## src/rtl/ftc_pkg.sv

```systemverilog
// ---------------------------------------------------------------------------
// ftc_pkg
// Shared types and constants for the fault_tolerant_control block.
//   ftc_state_e            : controller state (NORMAL / RETRY / SAFE)
//   FTC_MAX_RETRY_DEFAULT  : default number of faulted RETRY cycles allowed
// ---------------------------------------------------------------------------
package ftc_pkg;

    typedef enum logic [1:0] {
        NORMAL = 2'd0,
        RETRY  = 2'd1,
        SAFE   = 2'd2
    } ftc_state_e;

    localparam int FTC_MAX_RETRY_DEFAULT = 3;

endpackage : ftc_pkg

```

## src/rtl/ftc_retry_counter.sv

```systemverilog
// ---------------------------------------------------------------------------
// ftc_retry_counter
// Saturating retry counter with synchronous clear.
//   clk         : rising-edge clock
//   srst        : synchronous active-high reset (count -> 0)
//   clr         : clear count to 0 (wins over inc)
//   inc         : increment, holds once the terminal value is reached
//   at_terminal : count currently equals TERMINAL
// ---------------------------------------------------------------------------
module ftc_retry_counter #(
    parameter int CNT_W    = 2,
    parameter int TERMINAL = 2
) (
    input  logic clk,
    input  logic srst,
    input  logic clr,
    input  logic inc,
    output logic at_terminal
);

    localparam logic [CNT_W-1:0] TERM_VAL = CNT_W'(TERMINAL);

    logic [CNT_W-1:0] cnt_reg;
    logic [CNT_W-1:0] cnt_next;

    assign at_terminal = (cnt_reg == TERM_VAL);

    always_comb begin
        cnt_next = cnt_reg;
        if (clr) begin
            cnt_next = '0;
        end else if (inc && !at_terminal) begin
            cnt_next = cnt_reg + 1'b1;
        end
    end

    always_ff @(posedge clk) begin
        if (srst) begin
            cnt_reg <= '0;
        end else begin
            cnt_reg <= cnt_next;
        end
    end

endmodule : ftc_retry_counter

```

## src/rtl/fault_tolerant_control.sv

```systemverilog
// ---------------------------------------------------------------------------
// fault_tolerant_control
// Gates the architectural write enables of the core on decode faults.
// Transient faults (illegal opcode / invalid control) squash the instruction
// and replay from pc_saved for a bounded number of cycles; a stuck-at fault
// or an exhausted retry budget latches SAFE (all writes off, NOP inserted)
// until reset.
//
// Ports
//   clk, reset                       : clock, synchronous active-high reset
//   illegal_opcode, invalid_control  : transient fault flags
//   stuck_at_fault                   : permanent fault flag (highest priority)
//   pc/reg/mem_write_normal          : enables from the normal control path
//   pc_current                       : normally computed next PC
//   pc_saved                         : replay target PC
//   pc/reg/mem_write_out             : gated enables
//   pc_next                          : PC to load
//   insert_nop                       : squash current instruction
//   retry_en                         : replay from pc_saved this cycle
// Outputs are combinational from registered state and current inputs.
// ---------------------------------------------------------------------------
module fault_tolerant_control
    import ftc_pkg::*;
#(
    parameter int MAX_RETRY = FTC_MAX_RETRY_DEFAULT,
    parameter int CNT_W     = 2
) (
    input  logic        clk,
    input  logic        reset,
    input  logic        illegal_opcode,
    input  logic        invalid_control,
    input  logic        stuck_at_fault,
    input  logic        pc_write_normal,
    input  logic        reg_write_normal,
    input  logic        mem_write_normal,
    input  logic [31:0] pc_current,
    input  logic [31:0] pc_saved,
    output logic        pc_write_out,
    output logic        reg_write_out,
    output logic        mem_write_out,
    output logic [31:0] pc_next,
    output logic        insert_nop,
    output logic        retry_en
);

    ftc_state_e state_reg;
    ftc_state_e state_next;

    logic tf;
    logic cnt_inc;
    logic cnt_clr;
    logic cnt_at_terminal;

    assign tf = illegal_opcode | invalid_control;

    // The count only advances on consecutive faulted RETRY cycles; any other
    // cycle (entering RETRY, leaving it, SAFE) restarts it from zero.
    assign cnt_inc = (state_reg == RETRY) && tf && !stuck_at_fault;
    assign cnt_clr = !cnt_inc;

    ftc_retry_counter #(
        .CNT_W    (CNT_W),
        .TERMINAL (MAX_RETRY - 1)
    ) u_retry_counter (
        .clk         (clk),
        .srst        (reset),
        .clr         (cnt_clr),
        .inc         (cnt_inc),
        .at_terminal (cnt_at_terminal)
    );

    // ------------------------------------------------------------------
    // State register
    // ------------------------------------------------------------------
    always_ff @(posedge clk) begin
        if (reset) begin
            state_reg <= NORMAL;
        end else begin
            state_reg <= state_next;
        end
    end

    // ------------------------------------------------------------------
    // Next-state logic
    // ------------------------------------------------------------------
    always_comb begin
        state_next = state_reg;
        if (stuck_at_fault) begin
            state_next = SAFE;
        end else begin
            unique case (state_reg)
                NORMAL:  state_next = tf ? RETRY : NORMAL;
                RETRY: begin
                    if (!tf) begin
                        state_next = NORMAL;
                    end else if (cnt_at_terminal) begin
                        state_next = SAFE;
                    end else begin
                        state_next = RETRY;
                    end
                end
                SAFE:    state_next = SAFE;
                default: state_next = SAFE;
            endcase
        end
    end

    // ------------------------------------------------------------------
    // Output decoder
    // ------------------------------------------------------------------
    logic       pass_mode;
    logic       retry_mode;
    logic       safe_mode;
    logic [2:0] normal_we;
    logic [2:0] gated_we;

    assign safe_mode  = !reset && ((state_reg == SAFE) || stuck_at_fault);
    assign retry_mode = !reset && !safe_mode && tf;
    assign pass_mode  = !reset && !safe_mode && !tf;

    assign normal_we = {mem_write_normal, reg_write_normal, pc_write_normal};

    // Normal enables reach the core only in pass-through.
    generate
        for (genvar gi = 0; gi < 3; gi++) begin : g_we_gate
            assign gated_we[gi] = pass_mode & normal_we[gi];
        end
    endgenerate

    always_comb begin
        pc_write_out  = gated_we[0];
        reg_write_out = gated_we[1];
        mem_write_out = gated_we[2];
        pc_next       = pc_current;
        insert_nop    = 1'b0;
        retry_en      = 1'b0;
        if (safe_mode) begin
            insert_nop = 1'b1;
        end else if (retry_mode) begin
            // Replay forces the PC write so the saved PC is reloaded.
            pc_write_out = 1'b1;
            pc_next      = pc_saved;
            insert_nop   = 1'b1;
            retry_en     = 1'b1;
        end
    end

endmodule : fault_tolerant_control

```

## config.mk

```make
export PLATFORM = ihp-sg13g2
export DESIGN_NAME = fault_tolerant_control
export DESIGN_NICKNAME = d
export VERILOG_FILES = /design/src/rtl/ftc_pkg.sv /design/src/rtl/ftc_retry_counter.sv /design/src/rtl/fault_tolerant_control.sv
export SDC_FILE = /design/constraint.sdc
export NUM_CORES = 1
export LEC_CHECK = 0
export ABC_AREA = 1
export BUFFER_PORTS_ARGS = -buffer_cell sg13g2_buf_2
export CAP_MARGIN = 25
export CORE_AREA = 18 18 81 84
export DETAILED_ROUTE_END_ITERATION = 12
export DIE_AREA = 0 0 99 102
export GPL_ROUTABILITY_DRIVEN = 0
export PLACE_DENSITY = 0.76
export SLEW_MARGIN = 20
export SYNTH_ARGS = -nofsm -noshare
export SYNTH_HDL_FRONTEND = slang
export SYNTH_HIERARCHICAL = 1
export SYNTH_SLANG_ARGS = --single-unit
```

## constraint.sdc

```tcl
create_clock -name clk -period 1.6 [get_ports clk]
set_input_delay 0.16 -clock clk [delete_from_list [all_inputs] [get_ports clk]]
set_output_delay 0.16 -clock clk [all_outputs]
set_load 0.05 [all_outputs]
```

==> results.md <==
- Switch share: 44.8%
- HPWL after DPL: 4.87 mm
- Drt initial violations: 63
- CP delay by family, top: buffers and inverters
- Min Tclk post-route: 1360 ps
- Psw: 0.233 mW
- Hold path startpoint: stuck_at_fault
- Clock Sinks: 4
- I/O pins: 109
- Hold Path Class: in2reg
- Worst Setup Start Kind: flop
- CTS Buffer Depth: 2
- Crit path DAT: 1200 ps
- Port Buf Inserts: 108
- Slowest stage delay, CP: 180 ps
- Register area share after synthesis: 14.7%
- Drt pass-1 iters: 4
- Drt wl/cell: 20.4 µm
- Max VDD drop: 3.54 mV
- Mux cell area share after synthesis: 0%
- Count leader, synth: nand2_1
- Synth top cells by count: 74 x nand2_1, 33 x nand3_1, 7 x buf_1
- Worst slew margin: 92.6%
- Root Driver: buf_2
- Antenna viol nets, final: 0
- Worst path slowest cell: buf_1
- Fraction of layout cells with a size suffix above 1: 44.2%
- First-pass GRT wire length: 7.96 mm
- RSZ-0062 raised after global routing: no
- Syn. warnings: 4
- CP cell instances: inv_1, nand2_1, a21oi_2, buf_1, buf_1, nand3_1, nand2_1, buf_2
- Final setup violating endpoints: 0
- Finished Layout Cells: 265
- Number of synthesized register bits: 4
- Remaining global-route overflow: 0
- Min-Delay Path Depth: 2
- Largest net degree at the start of global routing: 9
- DR vias: 1200
- Count of final max-slew check failures: 0
- Simple-Gate Fraction of Synth Area: 73.0%
- R2R depth: 6
- Area Growth Syn to Fin: 79.7%
- Core Box Area: 0.00401 mm²
- Top_reg_cell synth: dfrbpq_1
- Vias in the first global route: 1190
- Area leader, netlist: nand2_1
- Comb power frac: 61.8%
- Quantity of gates resized following cts: 0
- Sequential power share: 26.7%
- Final net count: 339
- GRT Util Overall: 7.12%
- LEAKAGE: 111 nW
- Post-synthesis cell type count: 19
- TritonCTS clock tree: built
- Worst-Skew Late Latency: 130 ps
- FF-to-FF Start: state_reg[0]$_SDFF_PP0_
- Clock-pin slew on the worst setup and hold paths: 30 ps
- Core Rows: 17
- Die area: 0.0101 mm²
- WL final: 5.39 mm
- Initial Util: 33.2%
- Mapped Cells: 146
- WP data required: 1440 ps
- Vias per inst: 4.53
- CTS Buf Count: 3
- Antenna Diode Count: 0
- Initial antenna violation count: 0
- CP Max Fanout: 8
- Area of the mapped netlist: 0.00133 mm²
- Slew @ Worst Pin: 186 ps
- Tapcells: 0
- Largest family of logic cells by synthesized area: simple AND/OR/NAND/NOR gates
- Share of the synthesized area in the top cell type: 40.4%
- Internal power: 0.288 mW
- CP Class: reg2out
- Total power draw: 0.521 mW
- Inst Count DP: 262
- CP endpoint kind: output port
- CTS HTree Levels: 1
- Post-CTS Setup Inserts: 0
- Worst r2r dst: u_retry_counter/cnt_reg[0]$_SDFFE_PP0P_
- Syn Area/Cell: 9.11 µm²
- Power Density: 218 mW/mm²
- Final hold violations: 0
- Clock power frac: 11.6%
- Synth area leaders: nand2_1 40%, nand3_1 23%, dfrbpq_1 15%
- Layout fillers: 269
- Remaining DRCs: 0
- Fmax: 0.734 GHz
- Compound-cell area share of the yosys netlist: 2.46%
- Number of buffers and inverters on the critical path: 4
- Final Skew: 0.238 ps
- Width of the die: 99 µm
- R2R setup slack: 760 ps
- Fin Setup TNS: 0 ps
- Max-fanout violation count: 0
- CTS Hold Bufs: 0
- Chip Height: 102 µm
- Final period util: 85.1%
- Post-synthesis xor/xnor area fraction: 0%
- Hold Path End: state_reg[0]$_SDFF_PP0_
- Status: complete, no violations
- Max-cap violation count: 0
routing by layer:
metal   GRT usage, %  wire length [µm]  vias to the layer above
Metal5             0                 0                        -
Metal4             0                42                        0
Metal3          11.1              2280                       12
Metal2          18.0              3070                      490
Metal1             -                 -                      698
layout make-up:
class,instances,area [µm²],area share (%)
inverter,6,38.1,1.59
tie,4,29.0,1.21
timing repair buffer,124,1100,45.9
sequential,4,196,8.20
clock buffer,3,27.2,1.14
multi-input combinational,124,1000,42.0
power groups by stage:
stage	Combinational, mW	Sequential [mW]	Clock [mW]
after floorplan	0.194	0.140	0
after global placement	0.320	0.140	0
after detailed placement	0.323	0.140	0
after CTS	0.323	0.139	0.0628
after global routing	0.343	0.139	0.0694
final	0.322	0.139	0.0603
cells by family (layout without fill, tap and decap cells):
kind of cell | Yosys count | count (layout)
other | 2 | 4
buffers and inverters | 16 | 133
DFF | 4 | 4
and+or+nand+nor | 121 | 121
AOI/OAI and AO/OA | 3 | 3
through the flow:
step	area, µm²	hold WS [ps]	setup slack [ps]	util [%]
4_1_cts	2390	152	212	59.6
3_3_place_gp	2360	296	342	58.9
2_1_floorplan	1340	216	502	-
3_5_place_dp	2360	299	301	58.9
6_report	2390	155	238	59.6
5_1_grt	2390	154	115	59.6
cells in the final DEF (no fill, tap or decap), drive strengths merged:
cell type / netlist / routed
a21oi: 3 / 3
buf: 10 / 127
dfrbpq: 4 / 4
inv: 6 / 6
nand2: 76 / 76
nand2b: 1 / 1
nand3: 33 / 33
nand3b: 1 / 1
nor2: 5 / 5
nor2b: 3 / 3
nor4: 1 / 1
or2: 1 / 1
tiehi: 2 / 4
worst max-delay path by stage:
stage / start / to / slack (ps) / depth (start not counted)
2_1_floorplan: stuck_at_fault / pc_next[0] / 500 / 7
3_3_place_gp: stuck_at_fault / pc_next[29] / 340 / 9
4_1_cts: state_reg[1]$_SDFF_PP0_ / pc_next[29] / 210 / 8
6_report: state_reg[1]$_SDFF_PP0_ / pc_next[29] / 240 / 8
5_1_grt: state_reg[1]$_SDFF_PP0_ / pc_next[29] / 110 / 8
3_5_place_dp: stuck_at_fault / pc_next[29] / 300 / 9
Power figures use the tool's default switching activity.
